### src/rtl/serial_borrow_subtractor_pkg.sv
// Shared definitions for the serial borrow subtractor.
// Contents:
//   state_e    FSM state encoding (IDLE=0, RUN=1, DONE=2)
//   DefNumbits default operand width
//   DefChunk   default bits processed per cycle
//   cnt_width  width of the chunk counter for a given NUMBITS/CHUNK
package serial_borrow_subtractor_pkg;

  typedef enum logic [1:0] {
    StIdle = 2'd0,
    StRun  = 2'd1,
    StDone = 2'd2
  } state_e;

  localparam int unsigned DefNumbits = 16;
  localparam int unsigned DefChunk   = 1;

  // A single-chunk configuration still needs a 1-bit counter.
  function automatic int unsigned cnt_width(input int unsigned numbits,
                                            input int unsigned chunk);
    int unsigned n;
    n = numbits / chunk;
    return (n > 1) ? $clog2(n) : 1;
  endfunction

endpackage

### src/rtl/serial_borrow_subtractor_full_subtractor.sv
// 1-bit full subtractor: d = a - b - b_in, with borrow out.
// Ports:
//   a, b   operand bits
//   b_in   borrow into this bit
//   d      difference bit
//   b_out  borrow out of this bit
module full_subtractor (
  input  logic a,
  input  logic b,
  input  logic b_in,
  output logic d,
  output logic b_out
);

  assign d     = a ^ b ^ b_in;
  // Borrow when a < b, or when a == b and a borrow is already pending.
  assign b_out = (~a & b) | (~(a ^ b) & b_in);

endmodule

### src/rtl/serial_borrow_subtractor.sv
// Multi-cycle subtractor: difference = A - B - borrowin, CHUNK bits per clock, LSB first.
// A borrow register threads the chunk borrow between cycles. Operands enter through a
// valid/ready port; the result is held in DONE until the consumer takes it.
// Optional feature macro: SUB_OVERFLOW_EN adds the 'overflow' output (signed overflow).
// Ports:
//   clk, rst             clock, synchronous active-high reset
//   in_valid / in_ready  operand handshake (A, B, borrowin)
//   out_valid/out_ready  result handshake (difference, borrowout[, overflow])
//   busy                 high while the datapath is running
module serial_borrow_subtractor
  import serial_borrow_subtractor_pkg::*;
#(
  parameter int unsigned NUMBITS = DefNumbits,
  parameter int unsigned CHUNK   = DefChunk
) (
  input  logic               clk,
  input  logic               rst,
  input  logic               in_valid,
  output logic               in_ready,
  input  logic [NUMBITS-1:0] A,
  input  logic [NUMBITS-1:0] B,
  input  logic               borrowin,
  output logic               out_valid,
  input  logic               out_ready,
  output logic [NUMBITS-1:0] difference,
  output logic               borrowout,
`ifdef SUB_OVERFLOW_EN
  output logic               overflow,
`endif
  output logic               busy
);

  localparam int unsigned NumChunks = NUMBITS / CHUNK;
  localparam int unsigned CntW      = cnt_width(NUMBITS, CHUNK);
  localparam logic [CntW-1:0] LastCnt = CntW'(NumChunks - 1);

  state_e               state_q, state_d;
  logic [NUMBITS-1:0]   a_q, a_d, b_q, b_d;
  logic [NUMBITS-1:0]   diff_q, diff_d;
  logic                 borrow_q, borrow_d;
  logic                 bout_q, bout_d;
  logic [CntW-1:0]      cnt_q, cnt_d;

  logic [CHUNK-1:0]     chunk_diff;
  logic [CHUNK:0]       borrow_chain;
  logic                 accept;
  logic                 last_chunk;

`ifdef SUB_OVERFLOW_EN
  logic a_sign_q, a_sign_d, b_sign_q, b_sign_d;
  logic ovf_q, ovf_d;
`endif

  // Per-cycle chunk datapath: CHUNK full subtractors rippling the borrow.
  assign borrow_chain[0] = borrow_q;

  for (genvar gi = 0; gi < CHUNK; gi++) begin : g_chunk
    full_subtractor u_fs (
      .a    (a_q[gi]),
      .b    (b_q[gi]),
      .b_in (borrow_chain[gi]),
      .d    (chunk_diff[gi]),
      .b_out(borrow_chain[gi+1])
    );
  end

  assign in_ready   = (state_q == StIdle) || ((state_q == StDone) && out_ready);
  assign accept     = in_valid && in_ready;
  assign last_chunk = (state_q == StRun) && (cnt_q == LastCnt);

  always_comb begin
    state_d  = state_q;
    a_d      = a_q;
    b_d      = b_q;
    diff_d   = diff_q;
    borrow_d = borrow_q;
    bout_d   = bout_q;
    cnt_d    = cnt_q;
`ifdef SUB_OVERFLOW_EN
    a_sign_d = a_sign_q;
    b_sign_d = b_sign_q;
    ovf_d    = ovf_q;
`endif

    unique case (state_q)
      StIdle:  if (accept) state_d = StRun;
      StRun:   if (last_chunk) state_d = StDone;
      // Retire and reload on the same edge avoids an IDLE bubble.
      StDone:  if (out_ready) state_d = in_valid ? StRun : StIdle;
      default: state_d = StIdle;
    endcase

    if (accept) begin
      a_d      = A;
      b_d      = B;
      borrow_d = borrowin;
      cnt_d    = '0;
`ifdef SUB_OVERFLOW_EN
      a_sign_d = A[NUMBITS-1];
      b_sign_d = B[NUMBITS-1];
`endif
    end else if (state_q == StRun) begin
      a_d      = a_q >> CHUNK;
      b_d      = b_q >> CHUNK;
      // New chunk enters at the MSB end; after NumChunks shifts it is fully aligned.
      diff_d   = NUMBITS'({chunk_diff, diff_q} >> CHUNK);
      borrow_d = borrow_chain[CHUNK];
      cnt_d    = cnt_q + 1'b1;
      if (last_chunk) begin
        bout_d = borrow_chain[CHUNK];
`ifdef SUB_OVERFLOW_EN
        // chunk_diff MSB is the final difference sign bit.
        ovf_d  = (a_sign_q != b_sign_q) && (chunk_diff[CHUNK-1] != a_sign_q);
`endif
      end
    end
  end

  always_ff @(posedge clk) begin
    if (rst) begin
      state_q  <= StIdle;
      a_q      <= '0;
      b_q      <= '0;
      diff_q   <= '0;
      borrow_q <= 1'b0;
      bout_q   <= 1'b0;
      cnt_q    <= '0;
`ifdef SUB_OVERFLOW_EN
      a_sign_q <= 1'b0;
      b_sign_q <= 1'b0;
      ovf_q    <= 1'b0;
`endif
    end else begin
      state_q  <= state_d;
      a_q      <= a_d;
      b_q      <= b_d;
      diff_q   <= diff_d;
      borrow_q <= borrow_d;
      bout_q   <= bout_d;
      cnt_q    <= cnt_d;
`ifdef SUB_OVERFLOW_EN
      a_sign_q <= a_sign_d;
      b_sign_q <= b_sign_d;
      ovf_q    <= ovf_d;
`endif
    end
  end

  assign out_valid  = (state_q == StDone);
  assign busy       = (state_q == StRun);
  assign difference = diff_q;
  assign borrowout  = bout_q;
`ifdef SUB_OVERFLOW_EN
  assign overflow   = ovf_q;
`endif

endmodule
### config.mk
export PLATFORM = ihp-sg13g2
export DESIGN_NAME = serial_borrow_subtractor
export DESIGN_NICKNAME = d
export VERILOG_FILES = /design/src/rtl/serial_borrow_subtractor_pkg.sv /design/src/rtl/serial_borrow_subtractor_full_subtractor.sv /design/src/rtl/serial_borrow_subtractor.sv
export SDC_FILE = /design/constraint.sdc
export NUM_CORES = 1
export LEC_CHECK = 0
export BUFFER_PORTS_ARGS = -buffer_cell sg13g2_buf_1
export CORE_AREA = 24 24 116 142
export CTS_CLUSTER_SIZE = 7
export DETAILED_ROUTE_END_ITERATION = 10
export DIE_AREA = 0 0 140 166
export GPL_TIMING_DRIVEN = 0
export MAX_ROUTING_LAYER = Metal4
export PLACE_DENSITY = 0.7
export REMOVE_ABC_BUFFERS = 1
export SETUP_SLACK_MARGIN = 0.02
export SYNTH_ARGS = -nofsm -noshare
export SYNTH_HDL_FRONTEND = slang
export SYNTH_SLANG_ARGS = --single-unit
### constraint.sdc
create_clock -name clk -period 0.8 [get_ports clk]
set_input_delay 0.04 -clock clk [delete_from_list [all_inputs] [get_ports clk]]
set_output_delay 0.04 -clock clk [all_outputs]
set_load 0.05 [all_outputs]
==> reports/metrics.yaml, run 1 <==
initial_core_util_pct: 44.5
nWellTaps: 0
multi_input_area_um2: 1730
antenna_found_initial: 0
period_share_pct: 122
cts_tree: "built"
drv_fanout: 0
worstMarginPinSlew_ns: 0.245
cp-end-kind: "flop"
syn_area_um2: 4630
crit_top_cell: "buf_8"
worst_slack_ns: -0.172
postSynthCellCount: 262
clkTransAtPathRegs_ns: 0.05
critPathBufInv: 3
ios: 57
place_hpwl_um: 6700
power_density_nw_per_um2: 850
grt_pass1_vias: 2324
insertion_delay_ns: 0.23
crit_required_ns: 0.91
grt_pass1_wl_um: 14600
synth_cell_types: 24
start_kind: "flop"
critPathMaxFanout: 8
drtAntennaViolNets: 0
grt_max_degree: 9
yosysWarnings: 1
vias_per_cell: 5.20
dr_total_vias: 2231
synth-seq-cells: 56
setup_violations: 59
irDropWorstVdd_mv: 7.68
route.detailed.drc: 0
violations: "setup timing"
crit_chain: "buf_8 -> nor2b_2 -> nor3_2 -> buf_2 -> buf_8 -> a22oi_1 -> nand2_1"
yosys-top-cells-area: "dfrbpq_1, nand2_1, a22oi_1"
max_stage_delay_ns: 0.20
finalSetupTns_ns: -6.90
die_height_um: 166
area_growth_pct: 41.9
h-tree-depth: 3
period_needed_ns: 0.972
portBuffers: 56
layout_common_cells: "nand2_1, buf_1, tiehi"
rsz0062_at_grt: "yes"
grt-ovfl-total: 0
final_nets: 468
diodes: 0
relSlewSlack_pct: 90.2
coreArea_um2: 10400
drtIter0Drc: 95
crit_type: "flop to flop"
fmax_mhz: 1030
first_pass_iters: 4
seq_area_frac_synth_pct: 59.3
slew_viol_final: 0
final-instance-count-excl-fill: 429
crit_family: "buffers and inverters"
die-area_um2: 23200
slowest_stage: "dfrbpq_2"
die_x_um: 140
nFillCells: 547
synth_area_per_cell_um2: 17.7
wl_per_cell_um: 21.6
synth_area_leader_cell: "dfrbpq_1"
gp_congestion: 0.665
hold_violations: 0
arrival_ns: 1.09
layout_commonest_cell: "nand2_1"
layout-drive-gt1-share_pct: 19.8
synth.top_cell.area_share_pct: 59.3
fin_skew_ns: 0.00453
hp-class: "input port to flop"
maxCapViolCount: 0
status: "finished, violations left"
cts_buffers: 9
track_usage_pct: 7.64
ys.flop_type: "dfrbpq_1"
leakage_nw: 282
row_count: 30
clockBufferDepth: 2
seqCellArea_um2: 2750
clock-sinks: 56
cts-root-buf: "buf_4"
drt-total-wl_um: 9290
placed_cells: 384
[power by group]
group | switching (mW) | internal, mW | total [mW]
logic | 0.290 | 0.341 | 0.632
clock network | 0.551 | 0.415 | 0.967
registers | 0.0494 | 3.93 | 3.98
[registers in the layout, indices dropped and copies added (netlist names)]
register,flops
borrow_q,1
b_q,16
borrowout,1
state_q,2
a_q,16
difference,16
cnt_q,4
[final timing paths]
kind,startpoint,endpoint,slack (ns),cells past startpoint
max,state_q[1]$_SDFFE_PP0P_,a_q[3]$_SDFFE_PP0P_,-0.17,7
min,A[11],a_q[11]$_SDFFE_PP0P_,0.01,3
max reg2reg,state_q[1]$_SDFFE_PP0P_,a_q[3]$_SDFFE_PP0P_,-0.17,7
min reg2reg,a_q[7]$_SDFFE_PP0P_,a_q[7]$_SDFFE_PP0P_,0.29,2
[metal layers]
| layer | share of wire [%] | vias up | wire (µm) | GRT usage, % |
|---|---|---|---|---|
| Metal5 | 0 | - | 0 | - |
| Metal2 | 53 | 987 | 4910 | 13.8 |
| Metal1 | - | 1212 | - | - |
| Metal3 | 46 | 32 | 4240 | 8.81 |
| Metal4 | 1.4 | 0 | 134 | 0 |
[kinds of logic (layout without fill, tap and decap cells)]
kind of cell	Yosys count	in the layout	share of synthesized area (%)
AOI/OAI and AO/OA	54	54	11.7
xor gates and xnor gates	6	6	1.88
buffers and inverters	19	131	5.69
DFF	56	56	59.3
other	1	56	0.157
and+or+nand+nor	126	126	21.2
[per-stage QoR]
| stage | total power, mW | setup slack, ns | hold WS (ns) | instance area, µm² | utilization [%] |
|---|---|---|---|---|---|
| finish | 5.58 | -0.172 | 0.0126 | 6560 | 63.1 |
| detailed placement | 4.37 | -0.744 | 0.207 | 5380 | 51.8 |
| global route | 5.76 | -0.259 | 0.000703 | 6560 | 63.1 |
| CTS | 5.52 | -0.215 | 0.000537 | 6210 | 59.8 |
| global placement | 4.33 | -1.34 | 0.213 | 5190 | 49.9 |
| floorplan | 4.21 | -0.720 | 0.0927 | 4780 | - |
[Yosys cell counts (all sizes together) (3+ instances only)]
master,number
nand3,5
xor2,3
nor2,5
xnor2,3
nor3,5
a21oi,21
nand2b,5
nand2,96
inv,3
nor2b,5
a22oi,30
o21ai,3
buf,16
dfrbpq,56
nand4,3
[what timing repair did]
item / CTS / global route
resized for setup: 75 / 49
endpoints found under the hold margin: 8 / 2
setup buffers: 26 / 5
setup endpoints to repair: 59 / 59
cloned: 0 / 0
pin swaps: 7 / 70
hold buffers: 8 / 2
[cell type report]
class	instances	area share, %
tie	56	6.19
inverter	3	0.442
clock buffer	9	1.99
multi-input combinational	186	26.4
timing repair buffer	119	23.1
sequential	56	41.9
[worst reg2reg max path, stage by stage, from the launching register on]
cell and delay [ns]:
dfrbpq_2 0.20, buf_8 0.08, nor2b_2 0.09, nor3_2 0.14
buf_2 0.15, buf_8 0.10, a22oi_1 0.06, nand2_1 0.05
Power figures use the tool's default switching activity.
==> run 2: changes to the inputs <==
--- a/config.mk
+++ b/config.mk
@@ -12,7 +12,7 @@
 export DIE_AREA = 0 0 140 166
 export GPL_TIMING_DRIVEN = 0
 export MAX_ROUTING_LAYER = Metal4
-export PLACE_DENSITY = 0.7
+export PLACE_DENSITY = 0.68
 export REMOVE_ABC_BUFFERS = 1
 export SETUP_SLACK_MARGIN = 0.02
 export SYNTH_ARGS = -nofsm -noshare
==> constraint.sdc (replaced) <==
create_clock -name clk -period 0.9 [get_ports clk]
set_input_delay 0.045 -clock clk [delete_from_list [all_inputs] [get_ports clk]]
set_output_delay 0.045 -clock clk [all_outputs]
set_load 0.05 [all_outputs]
==> reports/metrics.yaml, run 2 (same netlist as run 1, synthesis figures left out) <==
hold_violations: 0
grt-ovfl-total: 0
irDropWorstVdd_mv: 9.65
period_needed_ns: 0.997
routed-wl-metal4_um: 153
final_nets: 470
slowest_stage: "dfrbpq_2"
h-tree-depth: 3
wl_per_cell_um: 21.6
maxCapViolCount: 0
period_share_pct: 111
track_usage_pct: 7.65
first_pass_iters: 6
wl_metal3_um: 4050
route.detailed.drc: 0
initial_core_util_pct: 44.5
p_clk_share_pct: 17.4
critPathMaxFanout: 4
violations: "setup timing"
layout-drive-gt1-share_pct: 19.7
max_stage_delay_ns: 0.20
p_sw_share_pct: 16.0
fin_skew_ns: 0.00482
crit_required_ns: 1.00
grt_pass1_vias: 2311
post-route-util_pct: 64.1
nWellTaps: 0
layout_commonest_cell: "nand2_1"
cts-root-buf: "buf_4"
worst_slack_ns: -0.0973
leakage_nw: 282
power_switching_mw: 0.797
area_growth_pct: 44.0
dr.max_layer_used: "Metal4"
grt_pass1_wl_um: 14600
internal-power_mw: 4.18
die_height_um: 166
row_count: 30
drtIter0Drc: 70
arrival_ns: 1.10
critPathBufInv: 3
place_hpwl_um: 6840
die_x_um: 140
layout_common_cells: "nand2_1, buf_1, tiehi"
relSlewSlack_pct: 90.2
crit_family: "simple AND/OR/NAND/NOR gates"
diodes: 0
drt-total-wl_um: 9300
clkTransAtPathRegs_ns: 0.05
antenna_found_initial: 0
die-area_um2: 23200
rsz0062_at_grt: "yes"
crit_type: "flop to flop"
setup_violations: 46
drtAntennaViolNets: 0
grt_max_degree: 9
insertion_delay_ns: 0.23
ios: 57
vias_per_cell: 5.13
clockBufferDepth: 2
worstMarginPinSlew_ns: 0.245
start_kind: "flop"
p_comb_share_pct: 11.6
metal2_length_um: 5090
power_density_nw_per_um2: 747
portBuffers: 56
cp-end-kind: "flop"
gp_congestion: 0.633
fmax_mhz: 1000
crit_chain: "nand2b_2 -> buf_8 -> inv_8 -> buf_16 -> nand4_1 -> xor2_1 -> nor3_1"
placed_cell_area_um2: 5380
finalInstanceArea_um2: 6660
status: "finished, violations left"
drv_fanout: 0
clock-sinks: 56
slew_viol_final: 0
nFillCells: 527
cts_buffers: 9
coreArea_um2: 10400
dr_total_vias: 2210
hp-class: "input port to flop"
seqPwrFrac_pct: 71.0
cts_tree: "built"
==> run 2: changes by cell type in the layout (fill, tap and decap cells not counted), moves of 2 or more <==
cell and change:
buf_2 -9, buf_8 +9, nand2_1 -2, buf_16 -2, nand2_2 +2, dlygate4sd3_1 +2, buf_1 +3
==> run 2: worst min-delay path, stage by stage <==
cell	delay, ns
buf_1	0.05
a22oi_1	0.06
nand2_1	0.03
==> run 2: stage by stage <==
stage / total power [mW] / setup WS (ns) / std cells / TNS [ns] / hold WS, ns
final: 4.98 / -0.0973 / 431 / -2.45 / 0.0140
after floorplan: 3.74 / -0.620 / 301 / -20.04 / 0.0977
after global placement: 3.85 / -1.20 / 357 / -45.03 / 0.217
after CTS: 4.89 / -0.114 / 411 / -2.47 / 0.00125
after detailed placement: 3.89 / -0.684 / 384 / -25.55 / 0.229
after global routing: 5.15 / -0.158 / 431 / -4.74 / -0.00592
==> run 2: path summary, 6_finish.rpt <==
path | from | slack, ns | endpoint | cells after the start
max | state_q[1]$_SDFFE_PP0P_ | -0.1 | cnt_q[3]$_SDFFE_PP0P_ | 7
min | B[7] | 0.01 | b_q[7]$_SDFFE_PP0P_ | 3
max reg2reg | state_q[1]$_SDFFE_PP0P_ | -0.1 | cnt_q[3]$_SDFFE_PP0P_ | 7
min reg2reg | b_q[5]$_SDFFE_PP0P_ | 0.29 | b_q[5]$_SDFFE_PP0P_ | 2
==> run 2: repair_timing <==
| item | 4_1_cts | 5_1_grt |
|---|---|---|
| endpoints found under the setup margin | 58 | 56 |
| cloned | 0 | 0 |
| endpoints found under the hold margin | 4 | 8 |
| pin swaps | 31 | 44 |
| gates resized for setup | 75 | 50 |
| setup buffers | 18 | 14 |
| hold buffers | 4 | 8 |
==> run 2: area by class of cell <==
type                       instances  area (µm²)  share of cell area [%]
multi-input combinational        186        1750                    26.3
inverter                           3        29.0                   0.436
tie                               56         406                    6.10
clock buffer                       9         131                    1.96
timing repair buffer             121        1600                    24.0
sequential                        56        2750                    41.2
==> run 2: power by group through the flow <==
stage / Combinational, mW / Sequential, mW / Clock, mW
detailed placement: 0.304 / 3.58 / 0
global placement: 0.268 / 3.58 / 0
finish: 0.576 / 3.54 / 0.865
floorplan: 0.170 / 3.58 / 0
global route: 0.624 / 3.54 / 0.988
CTS: 0.454 / 3.53 / 0.900
==> run 2: metal layers <==
layer | track usage, % | up-vias
Metal3 | 8.62 | 23
Metal5 | - | -
Metal1 | - | 1216
Metal4 | 0 | 0
Metal2 | 14.1 | 971
==> run 3: changes to the inputs <==
--- a/config.mk
+++ b/config.mk
@@ -14,7 +14,7 @@
 export MAX_ROUTING_LAYER = Metal4
 export PLACE_DENSITY = 0.68
 export REMOVE_ABC_BUFFERS = 1
-export SETUP_SLACK_MARGIN = 0.02
+export SETUP_SLACK_MARGIN = 0.15
 export SYNTH_ARGS = -nofsm -noshare
 export SYNTH_HDL_FRONTEND = slang
 export SYNTH_SLANG_ARGS = --single-unit
==> reports/metrics.yaml, run 3 (same netlist as run 1, synthesis figures left out) <==
start_kind: "flop"
fin_skew_ns: 0.00562
post-route-util_pct: 66.2
min_to: "b_q[5]$_SDFFE_PP0P_"
die-area_um2: 23200
initial_core_util_pct: 44.5
area_growth_pct: 48.7
portBuffers: 56
layout_commonest_cell: "nand2_1"
finalInstanceArea_um2: 6880
irDropWorstVdd_mv: 12.5
clockBufferDepth: 2
gp_congestion: 0.633
rsz0062_at_grt: "yes"
crit_required_ns: 1.02
period_needed_ns: 1.08
arrival_ns: 1.20
r2r_setup_slack_ns: -0.18
h-tree-depth: 3
nFillCells: 509
power_density_nw_per_um2: 733
drtAntennaViolNets: 0
route.detailed.drc: 0
layout_common_cells: "nand2_1, buf_1, tiehi"
grt_pass1_wl_um: 15300
track_usage_pct: 8.03
vias_per_cell: 5.15
coreArea_um2: 10400
row_count: 30
placed_cell_area_um2: 5380
seqCellArea_um2: 2750
relSlewSlack_pct: 89.8
finalSetupTns_ns: -8.23
worst_slack_ns: -0.182
drtIter0Drc: 93
grt_pass1_vias: 2391
grt_max_degree: 9
wl_per_cell_um: 22.3
worstMarginPinSlew_ns: 0.255
crit_type: "flop to flop"
clkTransAtPathRegs_ns: 0.05
grt-ovfl-total: 0
drv_fanout: 0
period_share_pct: 120
cts_tree: "built"
hold-path-cell-count: 3
regToRegEndpoint: "a_q[0]$_SDFFE_PP0P_"
drt-total-wl_um: 9810
setup_violations: 58
maxCapViolCount: 0
r2r_cells: 9
final_nets: 478
violations: "setup timing"
dr_total_vias: 2261
die_x_um: 140
nWellTaps: 0
multi_input_area_um2: 1730
layout-drive-gt1-share_pct: 22.3
fmax_mhz: 924
clock-sinks: 56
critPathMaxFanout: 8
cp-end-kind: "flop"
leakage_nw: 275
r2r_start: "state_q[1]$_SDFFE_PP0P_"
place_hpwl_um: 6840
first_pass_iters: 4
slew_viol_final: 0
antenna_found_initial: 0
hold_path.startpoint: "B[5]"
ios: 57
die_height_um: 166
hp-class: "input port to flop"
hold_violations: 0
status: "finished, violations left"
cts-root-buf: "buf_4"
finalHoldWorstSlack_ns: 0.00720
total_power_mw: 5.04
insertion_delay_ns: 0.24
diodes: 0
cts_buffers: 9
-- run 3: cell types whose count changed in the layout (fill, tap and decap cells not counted), sizes merged --
| cell | change |
|---|---|
| dlygate4sd3 | -5 |
| buf | +13 |
-- run 3: cell type report --
cell class	count	share of cell area (%)
timing repair buffer	129	26.7
tie	56	5.91
sequential	56	39.9
inverter	3	0.422
multi-input combinational	186	25.1
clock buffer	9	1.90
-- run 3: metrics by stage --
step | std cells | setup WS [ns]
after floorplan | 301 | -0.620
after global placement | 357 | -1.20
after detailed placement | 384 | -0.684
after CTS | 426 | -0.201
after global routing | 439 | -0.224
final | 439 | -0.182
-- run 3: repair_timing --
action,4_1_cts,5_1_grt
hold buffers,4,3
cloned,0,0
pin swaps,47,30
resized for setup,92,51
setup buffers,29,10
hold endpoints to repair,4,3
setup endpoints to repair,59,72
-- run 3: report_power, final --
part / internal (mW) / total (mW) / switching, mW
Combinational: 0.367 / 0.635 / 0.268
Clock: 0.369 / 0.870 / 0.501
Sequential: 3.49 / 3.54 / 0.0437
Total: 4.23 / 5.04 / 0.813
-- run 3: how the worst max path moves through the flow --
stage	depth (start not counted)	from	slack, ns	end
floorplan	4	state_q[0]$_SDFFE_PP0P_	-0.62	borrowout$_SDFFE_PP0P_
CTS	9	state_q[1]$_SDFFE_PP0P_	-0.20	cnt_q[3]$_SDFFE_PP0P_
global placement	5	rst	-1.20	b_q[5]$_SDFFE_PP0P_
finish	9	state_q[1]$_SDFFE_PP0P_	-0.18	a_q[0]$_SDFFE_PP0P_
global route	9	state_q[1]$_SDFFE_PP0P_	-0.22	cnt_q[3]$_SDFFE_PP0P_
detailed placement	11	rst	-0.68	a_q[1]$_SDFFE_PP0P_
-- run 3: critical path, stage by stage (launching register included) --
cell and delay (ns):
dfrbpq_2 0.19, buf_2 0.08, buf_8 0.07, nor2b_2 0.08
nor3_2 0.17, buf_8 0.13, buf_8 0.07, buf_16 0.07
a22oi_1 0.07, nand2_1 0.04
-- run 3: routing by layer --
metal	up-vias	routed length, µm	GRT usage (%)
Metal1	1227	-	-
Metal4	0	102	0
Metal3	28	4140	8.67
Metal5	-	0	-
Metal2	1006	5560	15.2
